<file path="config.mk">
export PLATFORM = asap7
export DESIGN_NAME = mw_controller
export DESIGN_NICKNAME = d
export VERILOG_FILES = /design/src/rtl/mw_pkg.sv /design/src/rtl/mw_bcd_dec.sv /design/src/rtl/mw_controller.sv
export SDC_FILE = /design/constraint.sdc
export NUM_CORES = 1
export LEC_CHECK = 0
export ABC_AREA = 1
export BUFFER_PORTS_ARGS = -buffer_cell BUFx4_ASAP7_75t_R
export CAP_MARGIN = 20
export CELL_PAD_IN_SITES_DETAIL_PLACEMENT = 0
export CELL_PAD_IN_SITES_GLOBAL_PLACEMENT = 1
export CORE_MARGIN = 0.75
export CORE_UTILIZATION = 49
export CORNER = BC
export DETAILED_ROUTE_END_ITERATION = 10
export HOLD_SLACK_MARGIN = 3.0
export PLACE_DENSITY = 0.89
export SETUP_SLACK_MARGIN = 2.0
export SLEW_MARGIN = 20
export SYNTH_ARGS = -nofsm -noshare
export SYNTH_HDL_FRONTEND = slang
export SYNTH_HIERARCHICAL = 1
export SYNTH_MINIMUM_KEEP_SIZE = 0
export SYNTH_SLANG_ARGS = --single-unit
export TNS_END_PERCENT = 20
</file>
<file path="constraint.sdc">
# times in ps, capacitances in fF
create_clock -name clk -period 450 [get_ports clk]
set_clock_uncertainty 5 [all_clocks]
set_input_delay 67.5 -clock clk [delete_from_list [all_inputs] [get_ports clk]]
set_output_delay 67.5 -clock clk [all_outputs]
set_load 5 [all_outputs]
</file>
<file path="src/rtl/mw_pkg.sv">
// Shared types and constants for the microwave controller slice.
// The optional done beep is enabled by defining MW_DONE_BEEP_EN.
package mw_pkg;

    localparam int DIGIT_W = 4;

    localparam logic [DIGIT_W-1:0] BCD_MAX         = 4'd9;
    localparam logic [DIGIT_W-1:0] SEC_RELOAD_TENS = 4'd5;

    typedef enum logic [2:0] {
        ST_IDLE    = 3'd0,
        ST_SETTING = 3'd1,
        ST_COOKING = 3'd2,
        ST_PAUSED  = 3'd3,
        ST_DONE    = 3'd4
    } state_t;

endpackage

</file>
<file path="src/rtl/mw_bcd_dec.sv">
// Combinational one-second decrement of an MM:SS BCD time, plus a flag
// raised when the decremented result is 00:00.
module mw_bcd_dec
    import mw_pkg::*;
(
    input  logic [DIGIT_W-1:0] min_tens,
    input  logic [DIGIT_W-1:0] min_ones,
    input  logic [DIGIT_W-1:0] sec_tens,
    input  logic [DIGIT_W-1:0] sec_ones,
    output logic [DIGIT_W-1:0] dec_min_tens,
    output logic [DIGIT_W-1:0] dec_min_ones,
    output logic [DIGIT_W-1:0] dec_sec_tens,
    output logic [DIGIT_W-1:0] dec_sec_ones,
    output logic               zero
);

    always_comb begin
        // NOTE: every output gets a default first so no path can infer a latch.
        dec_min_tens = min_tens;
        dec_min_ones = min_ones;
        dec_sec_tens = sec_tens;
        dec_sec_ones = sec_ones;

        if (sec_ones != '0) begin
            dec_sec_ones = sec_ones - 4'd1;
        end else if (sec_tens != '0) begin
            dec_sec_tens = sec_tens - 4'd1;
            dec_sec_ones = BCD_MAX;
        end else begin
            // Borrow a minute; seconds above 59 only ever count down, never reload there.
            dec_sec_tens = SEC_RELOAD_TENS;
            dec_sec_ones = BCD_MAX;
            if (min_ones != '0) begin
                dec_min_ones = min_ones - 4'd1;
            end else begin
                dec_min_ones = BCD_MAX;
                dec_min_tens = min_tens - 4'd1;
            end
        end

        zero = ~|{dec_min_tens, dec_min_ones, dec_sec_tens, dec_sec_ones};
    end

endmodule

</file>
<file path="src/rtl/mw_controller.sv">
// Microwave sequencer: keypad entry, MM:SS countdown, magnetron gating, done beep.
// Define MW_DONE_BEEP_EN to hold beep for DONE_TICKS ticks; otherwise DONE lasts one cycle.
module mw_controller
    import mw_pkg::*;
#(
    parameter int unsigned DONE_TICKS = 5
) (
    input  logic       clk,
    input  logic       clearn,
    input  logic [3:0] D,
    input  logic       pgt_1Hz,
    input  logic       startn,
    input  logic       stopn,
    input  logic       door_closed,
    output logic       enablen,
    output logic       mag_on,
    output logic       beep,
    output logic [3:0] min_tens,
    output logic [3:0] min_ones,
    output logic [3:0] sec_tens,
    output logic [3:0] sec_ones,
    output logic       cooking
);

    state_t     state, state_next;
    logic       pgt_q, en_q;
    logic [3:0] mt_n, mo_n, st_n, so_n;
    logic [3:0] dec_mt, dec_mo, dec_st, dec_so;
    logic       dec_zero;
    logic       edge_evt, strobe, tick, key_ok, time_nz;

`ifdef MW_DONE_BEEP_EN
    logic [3:0] done_cnt, cnt_n;
`endif

    // The encoder mux output glitches when enablen flips, so that cycle's edge is dropped.
    assign edge_evt = pgt_1Hz & ~pgt_q & ~(enablen ^ en_q);
    assign strobe   = edge_evt & ~enablen;
    assign tick     = edge_evt & enablen;
    assign key_ok   = strobe && (D <= BCD_MAX);
    assign time_nz  = |{min_tens, min_ones, sec_tens, sec_ones};

    mw_bcd_dec u_dec (
        .min_tens     (min_tens),
        .min_ones     (min_ones),
        .sec_tens     (sec_tens),
        .sec_ones     (sec_ones),
        .dec_min_tens (dec_mt),
        .dec_min_ones (dec_mo),
        .dec_sec_tens (dec_st),
        .dec_sec_ones (dec_so),
        .zero         (dec_zero)
    );

    always_comb begin
        state_next = state;
        mt_n       = min_tens;
        mo_n       = min_ones;
        st_n       = sec_tens;
        so_n       = sec_ones;
`ifdef MW_DONE_BEEP_EN
        cnt_n      = done_cnt;
`endif

        case (state)
            ST_IDLE: begin
                if (stopn && key_ok) begin
                    {mt_n, mo_n, st_n, so_n} = {min_ones, sec_tens, sec_ones, D};
                    state_next = ST_SETTING;
                end
            end
            ST_SETTING: begin
                if (!stopn) begin
                    {mt_n, mo_n, st_n, so_n} = '0;
                    state_next = ST_IDLE;
                end else if (!startn && door_closed && time_nz) begin
                    state_next = ST_COOKING;
                end else if (key_ok) begin
                    {mt_n, mo_n, st_n, so_n} = {min_ones, sec_tens, sec_ones, D};
                end
            end
            ST_COOKING: begin
                if (!stopn || !door_closed) begin
                    state_next = ST_PAUSED;
                end else if (tick) begin
                    {mt_n, mo_n, st_n, so_n} = {dec_mt, dec_mo, dec_st, dec_so};
                    if (dec_zero) state_next = ST_DONE;
                end
            end
            ST_PAUSED: begin
                if (!stopn) begin
                    {mt_n, mo_n, st_n, so_n} = '0;
                    state_next = ST_IDLE;
                end else if (!startn && door_closed) begin
                    state_next = ST_COOKING;
                end
            end
            ST_DONE: begin
                if (!stopn) begin
                    state_next = ST_IDLE;
`ifdef MW_DONE_BEEP_EN
                end else if (tick) begin
                    if (done_cnt == 4'(DONE_TICKS - 1)) state_next = ST_IDLE;
                    else cnt_n = done_cnt + 4'd1;
                end
`else
                end else begin
                    state_next = ST_IDLE;
                end
`endif
            end
            default: state_next = ST_IDLE;
        endcase
    end

    always_ff @(posedge clk) begin
        // NOTE: sequential state uses non-blocking assignments so every register samples pre-edge values.
        if (!clearn) begin
            state    <= ST_IDLE;
            min_tens <= '0;
            min_ones <= '0;
            sec_tens <= '0;
            sec_ones <= '0;
            pgt_q    <= 1'b0;
            en_q     <= 1'b0;
            enablen  <= 1'b0;
            mag_on   <= 1'b0;
            cooking  <= 1'b0;
        end else begin
            state    <= state_next;
            min_tens <= mt_n;
            min_ones <= mo_n;
            sec_tens <= st_n;
            sec_ones <= so_n;
            pgt_q    <= pgt_1Hz;
            en_q     <= enablen;
            enablen  <= (state_next == ST_COOKING) || (state_next == ST_PAUSED) ||
                        (state_next == ST_DONE);
            mag_on   <= (state_next == ST_COOKING);
            cooking  <= (state_next == ST_COOKING);
        end
    end

`ifdef MW_DONE_BEEP_EN
    always_ff @(posedge clk) begin
        if (!clearn) begin
            done_cnt <= '0;
            beep     <= 1'b0;
        end else begin
            done_cnt <= (state_next == ST_DONE) ? cnt_n : '0;
            beep     <= (state_next == ST_DONE);
        end
    end
`else
    assign beep = 1'b0;
`endif

endmodule

</file>
# Word level (Yosys, flattened, before mapping)
# Cells that the tools add are included.
# word_totals
elab_cells	99
inputBits	10
ff_bits	23
output_inout_bits	20
# op_classes
add_sub_neg	4
order_cmp	1
n_reduce_logical	18
mux	47
bitwise_logic	8
eq_ne	12
# op_table
cell	count
two-way mux 4 bit	34
case mux 4 bit (4 select lines)	4
OR reduction 16 bit	2
two-way mux 3 bit	8
nonzero test 4 bit	4
subtractor 4 x 1 -> 4 bit, second input constant	4
equality test 3 x 2 -> 1 bit, second input constant	4
case mux 3 bit (4 select lines)	1
inequality test 2 bit, second input constant	4
AND reduction 7 bit	1
inequality test 3 bit, second input constant	2
AND 1 bit	4
less-or-equal comparator 4 bit, second input constant	1
logical AND 1 bit	4
equality test 3 x 1 -> 1 bit, second input constant	1
equality test 3 bit, second input constant	1
zero test 1 bit	3
zero test 3 bit	1
logical OR 1 bit	3
inverter 1 bit	3
bitwise XOR 1 bit	1

# Logic depth before layout (Yosys ltp)
# Gate-level depths: netlist of run 1.
# depth
word_depth	12
mapped_depth	14
ltp_nobuf	14

# Hierarchy
# Netlist of run 1, hierarchy kept.
# by_module_without_submodules
mod	cells_each	area_each_um2	seq_area_each_um2	n_inst
mw_controller	177	21.783	6.707	1
mw_bcd_dec	80	8.456	0.000	1

# Worst setup path after synthesis of run 1
# No wires, ideal clock.
# synth_timing
path_type	flip-flop to flip-flop
startpoint	reg sec_ones[0]
endpoint	reg cooking
n_path_buf	0
required_ps	429.7
setup_time_ps	15.3
path_slack_ps	185.8
path_stages_with_launch	13
synth_period_minus_slack_ps	264.2
t_arrival_ps	243.9
cell_sequence	DFFHQNx1 -> INVx1 -> NOR2x2 -> NAND2x2 -> NOR2x2 -> AOI21x1 -> NOR2x1 -> NAND3x1 -> NOR3x1 -> INVx1 -> OA21x2 -> OAI21x1 -> NOR2x1
# synth_via
elab_chain_cells	8
elab_cells_between_ends	16
cone_classes	add/sub: 1; eq/ne: 1; mux: 10; reduce/logical: 4
# synth_rtl
element	line	rtl
start, declared	mw_controller.sv:21	output logic [3:0] sec_ones,
start signal, assigned	mw_controller.sv:134	sec_ones <= so_n;
subtractor 4 x 1 -> 4 bit or nonzero test 4 bit (tied branches)	mw_bcd_dec.sv:25, mw_bcd_dec.sv:24	
two-way mux 4 bit	mw_bcd_dec.sv:24	if (sec_ones != '0) begin
OR reduction 16 bit	mw_bcd_dec.sv:41	zero = ~|{dec_min_tens, dec_min_ones, dec_sec_tens, dec_sec_ones};
two-way mux 3 bit	mw_controller.sv:87	if (dec_zero) state_next = ST_DONE;
two-way mux 3 bit	mw_controller.sv:85	end else if (tick) begin
two-way mux 3 bit	mw_controller.sv:83	if (!stopn || !door_closed) begin
case mux 3 bit (4 select lines) *	mw_controller.sv:65	case (state)
equality test 3 x 2 -> 1 bit *	mw_controller.sv:140	cooking <= (state_next == ST_COOKING);
end signal, assigned	mw_controller.sv:140	
end, declared	mw_controller.sv:22	output logic cooking
# Every way passes the cells marked *; elsewhere a longest branch is shown, timed or not.
# A chain may end at the register's enable or synchronous reset.

# Final worst setup path of run 1
# layout_timing
startpoint	reg state[1]
endpoint	reg min_ones[3]
# layout_via
elab_chain_cells	3
elab_cells_between_ends	13
cone_classes	eq/ne: 9; mux: 1; reduce/logical: 3
# layout_rtl
element	line	rtl
start, declared	mw_controller.sv:25	state_t state, state_next;
start signal, assigned	mw_controller.sv:130	state <= state_next;
equality test 3 x 1 -> 1 bit, or another cell as far along	mw_controller.sv:65	
inequality test 3 bit (no line), or another cell as far along	-	
AND reduction 7 bit (no line)	-	
end signal, assigned	mw_controller.sv:132	min_ones <= mo_n;
end, declared	mw_controller.sv:19	output logic [3:0] min_ones,
# Several ways; a longest one is shown, not always the timed one.

==> results.md, run 1 <==
* Resized Gates After CTS at 0
* Max Freq at 3290 MHz
* P_leak at between 20 and 25 nW
* Initial Utilization at about half
* Vias in the first global route at between 2000 and 2500
* Vias per cell at between 6 and 7
* CP bufs+invs at 1
* Clk pin slew, worst setup/hold paths at ~28 ps
* Total grt overflow at 0
* R2R depth at 7
* Most common cell after layout, fill and taps aside: INVx1
* Crit path kind: reg2reg
* Hold crit path type: reg2reg
* Die height at a little over 9 um
* DR pass1 iterations at 3
* Outcome: finished, final reports clean
* # setup viols final at 0
* Root buffer cell: BUFx2
* Req. time, crit path at 478 ps
* Routed wire per std cell at 1.617 um
* Post-synthesis net count at 267
* Share of cells above drive strength 1 at between 20% and 30%
* Gpl congestion at 0.5342
* Slew @ Worst Pin at 164.0 ps
* Commonest cells after routing, fill and taps aside: 41 x INVx1, 28 x NAND2x1, 28 x BUFx4, 26 x OAI21x1
* Synth warn at 33
* GRT Total Usage at slightly above 8%
* Num rows at 28
* Detail Route Antenna Nets at 0
* Total negative slack at 0 ps
* Worst-case clock buffer depth at 2
* Die Width at 9.355 um
* Post-route non-filler standard cell count at around 340
* CP endpoint kind: flip-flop
* Placed cells at roughly 330
* Routed vias at 2104
* Most used cell, CP: AOI21x1
* Synth unique cells at 28
* I/O pin total at 30
* Final period utilization at 67.55%
* First-pass GRT wire length at approximately 940 um
* Max-slew violation count at 0
* H-tree Lvls at 1
* Post-Syn Area at between 30 and 40 um2
* IO Port Bufs at 28
* Clock Latency Late Sink at roughly 37 ps
* DRC errors left at 0
* R2R Setup Slk at between 100 and 150 ps
* Largest net degree at the start of global routing at 22
* Antenna Cells at 0
* CTS buffer count at 3
* Power Density at 5535 mW/mm2
* Startpoint types: flip-flop
* Die area at between 80 and 90 um2
* Top Family by Delay on Critical Path: simple AND/OR/NAND/NOR gates
* CTS Hold Bufs at 0
* Avg Synthesized Cell Area at approximately 0.12 um2
* Yosys top cell area share at between 20% and 30%
* Crit path arrival time at 332 ps
* Dpl hpwl at 434.3 um
* Final WL at 545 um
* Max Cap Viol at 0
* Final Hold Fails at 0
* Largest fanout on the critical path at 21
* DR iter-0 viols at 20
* TritonCTS clock tree: done
* Post-CTS Setup Inserts at 0
* Core area at 59.19 um2
* Sink Count at 23
* Hold depth at 1
* Worst path depth at 7
* Sequential area share after synthesis at 22.18%
* CP peak stage delay at approximately 62 ps
* RSZ-0062 raised after global routing: no
* Slowest CP cell: NOR2x2
* Crit path cell chain: INVx1 > AND3x1 > AOI21x1 > NAND2x2 > NOR2x2 > NAND2x1 > AOI21x1
* Period minus WS final at between 300 and 400 ps
* Area growth, synth to finish at 13.50%
* Most area-consuming cells after synthesis: DFFHQNx1 22%, OAI21x1 10%, AOI21x1 8.9%
* Max VDD drop at roughly 1.5 mV
* Synth area leader: DFFHQNx1
* Mapped Cells at roughly 260
* Number of nets in the layout at approximately 290
* Relative slew slack at 48.74%
* FF+latch count, synth at 23
-- per-layer routing --
layer / track usage [%] / routed length [um]
M2: 20.20 / 226
M3: 16.03 / 265
M7: 0 / 0
M6: 0 / 0
M4: 1.924 / 38
M5: 2.015 / 14
-- cell families after synthesis --
logic type      Yosys count  share of synthesized area [%]
buf+inv                  52                          9.306
other cells               1                         0.1446
compound gates           72                          27.97
simple gates            101                          36.11
xor+xnor                  8                          4.291
flops                    23                          22.18
-- cell usage after synthesis --
master	n
AND2x4	1
NAND2x2	14
OAI21x1	26
OR3x1	1
AOI21x1	23
AND2x2	8
INVx1	41
NOR3x1	1
INVx3	1
OA21x2	2
INVx5	1
NOR2x2	10
AO21x1	5
XNOR2x2	3
OR2x2	1
AND4x1	1
NAND3x1	7
BUFx2	8
AO22x1	16
XOR2x2	4
TIELOx1	1
XOR2x1	1
NOR2x1	23
OR4x1	2
NAND2x1	28
BUFx12f	1
DFFHQNx1	23
AND3x1	4
-- worst register-to-register path, stage delays in order, from the launching register on --
cell and delay, ps:
DFFHQNx1 48, INVx1 15, AND3x1 58, AOI21x1 25, NAND2x2 45, NOR2x2 63
NAND2x1 33, AOI21x1 9
-- per-stage QoR --
stage                     setup WS (ps)  power, mW  instance area (um2)  hold WS [ps]  util, %
after floorplan                   185.8     0.1488                30.24         35.79        -
after global placement            128.8     0.1567                33.88         37.59    57.24
after detailed placement          149.9     0.1573                34.03         38.28    57.49
after CTS                         152.8     0.1900                34.32         39.21    57.98
after global routing              136.8     0.1957                34.32         41.70    57.98
final                             146.0     0.1900                34.32         39.51    57.98
-- area by class of cell --
class                   count  area (um2)
well taps                  56       1.633
inverters                  43       1.968
repair buffers             29       3.003
multi-input cells         181       20.67
fillers                   353       24.87
clock buffers               4      0.2916
tie cells                   1     0.04374
flip-flops and latches     23       6.707
-- flip-flops by register name, summed over array words and instances (netlist names) --
register	flops
sec_tens	4
state	3
min_ones	4
en_q	1
pgt_q	1
sec_ones	4
enablen	1
min_tens	4
cooking	1
-- worst paths after layout --
path,from,endpoint
setup / recovery,state[1],min_ones[3]
hold / removal,enablen,en_q
setup reg to reg,state[1],min_ones[3]
hold reg to reg,enablen,en_q
-- power by group --
part | internal (mW) | total (mW) | switching (mW)
Sequential | 0.0788 | 0.0799 | 0.00112
Combinational | 0.0289 | 0.0737 | 0.0449
Clock | 0.0120 | 0.0363 | 0.0243
Total | 0.120 | 0.190 | 0.0703
Note: power is estimated with default switching activity, not from simulation.
==> run 2: changes to the inputs <==
--- a/config.mk
+++ b/config.mk
@@ -5,17 +5,17 @@
 export SDC_FILE = /design/constraint.sdc
 export NUM_CORES = 1
 export LEC_CHECK = 0
-export ABC_AREA = 1
+export ABC_AREA = 0
 export BUFFER_PORTS_ARGS = -buffer_cell BUFx4_ASAP7_75t_R
 export CAP_MARGIN = 20
 export CELL_PAD_IN_SITES_DETAIL_PLACEMENT = 0
 export CELL_PAD_IN_SITES_GLOBAL_PLACEMENT = 1
 export CORE_MARGIN = 0.75
-export CORE_UTILIZATION = 49
+export CORE_UTILIZATION = 44
 export CORNER = BC
 export DETAILED_ROUTE_END_ITERATION = 10
 export HOLD_SLACK_MARGIN = 3.0
-export PLACE_DENSITY = 0.89
+export PLACE_DENSITY = 0.83
 export SETUP_SLACK_MARGIN = 2.0
 export SLEW_MARGIN = 20
 export SYNTH_ARGS = -nofsm -noshare
==> constraint.sdc (replaced) <==
# times in ps, capacitances in fF
create_clock -name clk -period 280 [get_ports clk]
set_clock_uncertainty 5 [all_clocks]
set_input_delay 42 -clock clk [delete_from_list [all_inputs] [get_ports clk]]
set_output_delay 42 -clock clk [all_outputs]
set_load 5 [all_outputs]
==> run 2 against run 1 <==
Net effect: routed wire length fell by 1.1%; critical endpoint is now min_tens[2]; sequential power up 61%; fmax grew 22%; via count is 1.8% higher; count of clock-buffer cells in the layout unchanged; global-route usage down 0.18 points; synthesized cell count shrank 13%; first-iteration DRC count grew to 3.1 times the previous value; worst hold slack worse by 22 ps; largest power group unchanged; clock power increased by 60%.
==> results.md, run 2 <==
* Outcome: finished, final reports clean
* Relative slew slack at 77.58% (+29 points)
* Main synth FF type: DFFHQNx1
* Largest net degree at the start of global routing at 40 (+82%)
* Worst-case clock buffer depth at 2 (unchanged)
* Dpl hpwl at 388.9 um (-10%)
* Asr flop ratio synth at 0% (unchanged)
* Clock Latency Late Sink at 36 ps (about the same)
* M2 wire length at 221 um (-2.2%)
* WL M3 at 252 um (-4.9%)
* Top Family by Delay on Critical Path: simple AND/OR/NAND/NOR gates
* CP bufs+invs at 1 (unchanged)
* Largest fanout on the critical path at 6 (-71%)
* Pint at 0.1973 mW (+65%)
* Crit path cell chain: INVx1 > OR5x1 > OR4x2 > OR3x2 > NAND2x1 > AO32x1 > AND4x2 > AO21x1
* CTS buffer count at 3 (unchanged)
* DR pass1 iterations at 4 (+1)
* Combinational Power Share at 34.8% (-4.0 points)
* Number of nets in the layout at 263 (-9.9%)
* Area of the multi-input gates at 16.21 um2 (-22%)
* Post-synthesis simple-gate area fraction at 36.46% (+0.35 points)
* CP endpoint kind: flip-flop
* Fillers at 329 (-6.8%)
* TritonCTS clock tree: done
* I/O pin total at 30 (unchanged)
* # setup viols final at 0 (unchanged)
* Crit path kind: reg2reg
* Mapped Cells at 223 (-13%)
* Die area at 83.83 um2 (-4.2%)
* H-tree Lvls at 1 (unchanged)
* Compound-Gate Fraction of Synth Area at 21.99% (-6.0 points)
* Synth area leader: DFFHQNx1
* Slowest CP cell: OR5x1
* Root buffer cell: BUFx2
* Sink Count at 23 (unchanged)
* Max-slew violation count at 0 (unchanged)
* Post-Syn Area at 25.79 um2 (-15%)
* CP peak stage delay at 44 ps (-18 ps)
* Area growth, synth to finish at 17.07%
* Final period utilization at 89.01% (+21 points)
* Largest family of logic cells by synthesized area: simple AND/OR/NAND/NOR gates
* Top cells by count, synth: 32 x INVx1, 23 x AND2x2, 23 x DFFHQNx1
* Final WL at 539 um (-1.1%)
* NetSw at 0.08945 mW (+27%)
* Req. time, crit path at 304 ps (-174 ps)
* Hold depth at 2 (+1)
* WL M4 at 50 um (+32%)
* Avg Synthesized Cell Area at 0.1157 um2 (-1.7%)
* Sw Share at 31.19% (-5.8 points)
* Reg power frac at 45.0% (+2.9 points)
* Share of cells above drive strength 1 at 44.84% (+17 points)
* Register area at 6.707 um2 (unchanged)
* Vias in the first global route at 1975 (-1.9%)
* Xor and xnor area share after synthesis at 4.409% (+0.12 points)
* Yosys top cell area share at 26.00% (+3.8 points)
* IO Port Bufs at 28 (unchanged)
* Total negative slack at 0 ps (unchanged)
* Gpl congestion at 0.5147 (-3.7%)
* Crit path arrival time at 273 ps (-59 ps)
* P_leak at 23.36 nW (-0.25%)
* Adder-Cell Fraction of Synth Area at 0% (unchanged)
* Max Cap Viol at 0 (unchanged)
* R2R depth at 8 (+1)
* First-pass GRT wire length at 901 um (-4.4%)
* Max Freq at 4013 MHz (+22%)
* Post-CTS Setup Inserts at 0 (unchanged)
* Detail Route Antenna Nets at 0 (unchanged)
* Die height at 9.156 um (-2.1%)
* Startpoint types: flip-flop
* Vias per cell at 6.951 (+11%)
* Count leader, synth: INVx1
* DR iter-0 viols at 61 (+200%)
* Clk pin slew, worst setup/hold paths at 30 ps (+2 ps)
* Slew @ Worst Pin at 71.73 ps (-92.29 ps)
* CTS Hold Bufs at 0 (unchanged)
* Most area-consuming cells after synthesis: DFFHQNx1 26%, AND2x2 7.8%, AO32x1 7.2%
* Sequential area share after synthesis at 26.00% (+3.8 points)
* Worst path depth at 8 (+1)
* Synth unique cells at 32 (+14%)
* Routed wire per std cell at 1.750 um (+8.2%)
* GRT Total Usage at 8.132% (-0.18 points)
* Final Hold Fails at 0 (unchanged)
* Period minus WS final at 249.2 ps (-54.77 ps)
* Max VDD drop at 2.350 mV (+58%)
* Routed vias at 2141 (+1.8%)
* RSZ-0062 raised after global routing: no
* Most common cell after layout, fill and taps aside: INVx1
* Die Width at 9.156 um (-2.1%)
* Resized Gates After CTS at 0 (unchanged)
* Total grt overflow at 0 (unchanged)
* Num rows at 28 (unchanged)
* Antenna Cells at 0 (unchanged)
* Power Density at 9497 mW/mm2 (+72%)
* DRC errors left at 0 (unchanged)
* Hold crit path type: in2reg
* Post-layout util at 52.46% (-5.5 points)
* Power share of the clock group at 20.2% (+1.1 points)
* FF+latch count, synth at 23 (unchanged)
* Synth warn at 33 (unchanged)
* Post-synthesis net count at 233 (-13%)
* Initial Utilization at 44.81% (-6.3 points)
* Commonest cells after routing, fill and taps aside: 32 x INVx1, 28 x BUFx4, 23 x AND2x2, 23 x DFFHQNx1
* Core area at 57.56 um2 (-2.8%)
run 2: changes by cell type after synthesis, moves of 8 or more:
cell / previous run / this run
AND2x2: 8 / 23
AND4x1: 1 / 16
AND4x2: 0 / 8
AO21x2: 0 / 11
AO22x1: 16 / 0
AO32x1: 0 / 16
AOI21x1: 23 / 0
INVx1: 41 / 32
NAND2x1: 28 / 6
NAND2x2: 14 / 2
NOR2x1: 23 / 6
NOR2x2: 10 / 0
OAI21x1: 26 / 7
run 2: metrics by stage:
| step | instances | instance area, um2 | setup slack [ps] | total power [mW] | hold slack, ps |
|---|---|---|---|---|---|
| after global routing | 308 | 30.20 | 23.09 | 0.2950 | 16.38 |
| after global placement | 304 | 29.90 | 33.99 | 0.2333 | 46.93 |
| after CTS | 308 | 30.20 | 31.37 | 0.2868 | 17.55 |
| after floorplan | 223 | 25.79 | 19.90 | 0.2205 | 39.96 |
| after detailed placement | 304 | 29.90 | 31.01 | 0.2334 | 47.44 |
| final | 308 | 30.20 | 30.78 | 0.2868 | 17.95 |
run 2: worst paths after layout:
| kind | slack (ps) | end | startpoint |
|---|---|---|---|
| hold reg to reg | 48 | en_q | enablen |
| setup / recovery | 31 | min_tens[2] | sec_tens[3] |
| setup reg to reg | 31 | min_tens[2] | sec_tens[3] |
| hold / removal | 18 | pgt_q | pgt_1Hz |
run 2: power groups by stage:
stage          Sequential [mW]  Clock [mW]  Combinational, mW
6_report                 0.129      0.0581             0.0998
5_1_grt                  0.129      0.0617              0.104
4_1_cts                  0.129      0.0582             0.0997
3_5_place_dp             0.134           0             0.0995
3_3_place_gp             0.134           0             0.0994
2_1_floorplan            0.133           0             0.0871
run 2: area by class of cell:
type,instances,share of cell area (%)
Multi-Input combinational cell,152,53.69
Timing Repair Buffer,40,12.94
Tie cell,1,0.1449
Tap cell,56,5.408
Clock buffer,4,0.9657
Sequential cell,23,22.21
Inverter,32,4.635
run 2: logic make-up (layout without fill, tap and decap cells):
kind of cell / count (synthesis) / in the layout
other: 1 / 1
buffers and inverters: 47 / 76
flip-flops: 23 / 23
AO/OA/AOI/OAI: 50 / 50
AND/OR/NAND/NOR: 95 / 95
XOR/XNOR: 7 / 7
run 2: layer usage:
metal	part of all wire (%)	vias to the layer above	global-route usage, %
M7	0	-	0
M6	0	0	0
M5	2.8	0	2.563
M4	9.3	21	1.870
M3	47	124	15.09
M2	41	1138	19.85
M1	-	858	-
run 2: worst register-to-register path, stage by stage, from the launching register on:
cell and delay, ps:
DFFHQNx1 43, INVx1 18, OR5x1 44, OR4x2 39, OR3x2 30, NAND2x1 9
AO32x1 18, AND4x2 25, AO21x1 12
==> run 3: changes to the inputs <==
--- a/config.mk
+++ b/config.mk
@@ -11,16 +11,13 @@
 export CELL_PAD_IN_SITES_DETAIL_PLACEMENT = 0
 export CELL_PAD_IN_SITES_GLOBAL_PLACEMENT = 1
 export CORE_MARGIN = 0.75
-export CORE_UTILIZATION = 44
+export CORE_UTILIZATION = 45
 export CORNER = BC
 export DETAILED_ROUTE_END_ITERATION = 10
-export HOLD_SLACK_MARGIN = 3.0
 export PLACE_DENSITY = 0.83
 export SETUP_SLACK_MARGIN = 2.0
 export SLEW_MARGIN = 20
 export SYNTH_ARGS = -nofsm -noshare
 export SYNTH_HDL_FRONTEND = slang
-export SYNTH_HIERARCHICAL = 1
-export SYNTH_MINIMUM_KEEP_SIZE = 0
 export SYNTH_SLANG_ARGS = --single-unit
 export TNS_END_PERCENT = 20
==> run 3 against run 2 <==
Net effect: sequential share of layout area up 0.45 points; global-route usage rose by 0.060 points; routed wire length shrank 3.7%; die area shrank 2.0%; sequential power is 15% higher; count of clock-buffer cells in the layout unchanged; non-clock buffer count is 2 lower; critical path type unchanged.
==> results.md, run 3 <==
* Total grt overflow at 0 (unchanged)
* RSZ-0062 raised after global routing: no
* Sink Count at 23 (unchanged)
* Crit path arrival time at 284 ps (+11 ps)
* Die area at 82.12 um2 (-2.0%)
* Sequential area share after synthesis at 26.06% (+0.059 points)
* NetSw at 0.1671 mW (+87%)
* Synth unique cells at 35 (+9.4%)
* Resized Gates After CTS at 0 (unchanged)
* Routed vias at 1934 (-9.7%)
* Initial Utilization at 47.03% (+2.2 points)
* Fillers at 297 (-9.7%)
* Sw Share at 37.62% (+6.4 points)
* Avg Synthesized Cell Area at 0.1255 um2 (+8.5%)
* Post-synthesis simple-gate area fraction at 33.94% (-2.5 points)
* Final Hold Fails at 0 (unchanged)
* Mapped Cells at 205 (-8.1%)
* Adder-Cell Fraction of Synth Area at 0% (unchanged)
* Die Width at 9.062 um (-1.0%)
* Top cells by count, synth: 27 x INVx1, 23 x DFFHQNx1, 21 x NAND2x1
* Relative slew slack at 63.94% (-14 points)
* CP endpoint kind: flip-flop
* Vias in the first global route at 1770 (-10%)
* First-pass GRT wire length at 823 um (-8.7%)
* Antenna Cells at 0 (unchanged)
* Clk pin slew, worst setup/hold paths at 30 ps (about the same)
* Yosys top cell area share at 26.06% (+0.059 points)
* Final period utilization at 93.09% (+4.1 points)
* Max Cap Viol at 0 (unchanged)
* Most area-consuming cells after synthesis: DFFHQNx1 26%, NAND2x1 7.1%, XNOR2x2 6.2%
* DR iter-0 viols at 38 (-38%)
* Slew @ Worst Pin at 115.4 ps (+43.65 ps)
* P_leak at 19.38 nW (-17%)
* Worst-case clock buffer depth at 2 (unchanged)
* Post-synthesis net count at 215 (-7.7%)
* Combinational Power Share at 53.7% (+19 points)
* Detail Route Antenna Nets at 0 (unchanged)
* Crit path kind: reg2reg
* Power share of the clock group at 13.1% (-7.1 points)
* Largest net degree at the start of global routing at 32 (-20%)
* Core area at 54.72 um2 (-4.9%)
* Root buffer cell: BUFx2
* Max-slew violation count at 0 (unchanged)
* H-tree Lvls at 1 (unchanged)
* Asr flop ratio synth at 0% (unchanged)
* Area growth, synth to finish at 15.01%
* TritonCTS clock tree: done
* Largest fanout on the critical path at 31 (+25)
* Max VDD drop at 2.784 mV (+18%)
* Commonest cells after routing, fill and taps aside: 28 x BUFx4, 27 x INVx1, 23 x DFFHQNx1, 21 x NAND2x1
* Post-CTS Setup Inserts at 0 (unchanged)
* Count leader, synth: INVx1
* Power Density at 15010 mW/mm2 (+58%)
* Most common cell after layout, fill and taps aside: BUFx4
* GRT Total Usage at 8.192% (+0.060 points)
* Compound-Gate Fraction of Synth Area at 22.27% (+0.28 points)
* Dpl hpwl at 392.9 um (+1.0%)
* # setup viols final at 0 (unchanged)
* Share of cells above drive strength 1 at 41.74% (-3.1 points)
* Period minus WS final at 260.7 ps (+11.44 ps)
* Post-Syn Area at 25.73 um2 (-0.22%)
* Final WL at 519 um (-3.7%)
* Largest family of logic cells by synthesized area: simple AND/OR/NAND/NOR gates
* Outcome: finished, final reports clean
* Vias per cell at 6.810 (-2.0%)
* IO Port Bufs at 28 (unchanged)
* DR pass1 iterations at 3 (-1)
* CTS Hold Bufs at 0 (unchanged)
* I/O pin total at 30 (unchanged)
* DRC errors left at 0 (unchanged)
* Hold crit path type: in2reg
* Routed wire per std cell at 1.827 um (+4.4%)
* FF+latch count, synth at 23 (unchanged)
* Synth warn at 1 (-97%)
* Synth area leader: DFFHQNx1
* Gpl congestion at 0.5468 (+6.2%)
* Req. time, crit path at 303 ps (about the same)
* Clock Latency Late Sink at 37 ps (about the same)
* Die height at 9.062 um (-1.0%)
* Reg power frac at 33.2% (-12 points)
* Num rows at 27 (-3.6%)
* Startpoint types: flip-flop
* Number of nets in the layout at 241 (-8.4%)
* Xor and xnor area share after synthesis at 6.232% (+1.8 points)
* Max Freq at 3836 MHz (-4.4%)
* Post-layout util at 54.09% (+1.6 points)
* Total negative slack at 0 ps (unchanged)
* Main synth FF type: DFFHQNx1
* CTS buffer count at 3 (unchanged)
* Pint at 0.2772 mW (+40%)
==> run 3: power by group through the flow <==
| stage | combinational [mW] | sequential, mW | clock, mW |
|---|---|---|---|
| finish | 0.238 | 0.148 | 0.0583 |
| detailed placement | 0.237 | 0.153 | 0 |
| floorplan | 0.206 | 0.153 | 0 |
| global placement | 0.238 | 0.152 | 0 |
| global route | 0.248 | 0.148 | 0.0616 |
| CTS | 0.238 | 0.148 | 0.0594 |
==> run 3: final timing paths <==
path | from | endpoint | slack [ps] | cells after the start
hold / removal | pgt_1Hz | pgt_q | 18 | 2
setup reg to reg | sec_ones[0] | min_ones[1] | 19 | 6
hold reg to reg | enablen | en_q | 48 | 2
setup / recovery | sec_ones[0] | min_ones[1] | 19 | 6
==> run 3: area by class of cell <==
type	instances	area, um2	area share (%)
Multi-Input combinational cell	137	16.07	54.29
Sequential cell	23	6.707	22.66
Timing Repair Buffer	38	3.732	12.61
Tap cell	54	1.575	5.320
Inverter	27	1.181	3.990
Clock buffer	4	0.2916	0.9852
Tie cell	1	0.04374	0.1478
==> run 3: worst max-delay path, cell delays in order, from the launching register on <==
cell and delay, ps:
DFFHQNx1 44, AND4x1 31, AND5x2 32, OA31x2 25, NAND3x2 47, AO221x1 30
AND3x2 20
==> run 3: cell families after synthesis <==
family | Yosys count
and+or+nand+nor | 81
AOI/OAI and AO/OA | 46
buffers and inverters | 44
DFF | 23
xor gates and xnor gates | 10
other | 1
==> run 3: per-layer routing <==
layer,track usage (%),wire length (um),vias up
M1,-,-,772
M5,2.495,15,0
M4,1.502,38,20
M6,0,0,0
M3,16.59,260,103
M7,0,0,-
M2,18.95,204,1039
==> run 3: stage by stage <==
step                      instance area [um2]  std cells  total power, mW  setup slack, ps  hold slack (ps)
final                                   29.60        284           0.4443            19.34            18.50
after global routing                    29.60        284           0.4580            14.24            16.89
after CTS                               29.60        284           0.4451            28.66            17.47
after detailed placement                29.31        280           0.3894            28.43            47.81
after global placement                  29.31        280           0.3903            30.41            47.77
after floorplan                         25.73        205           0.3584            48.44            39.96
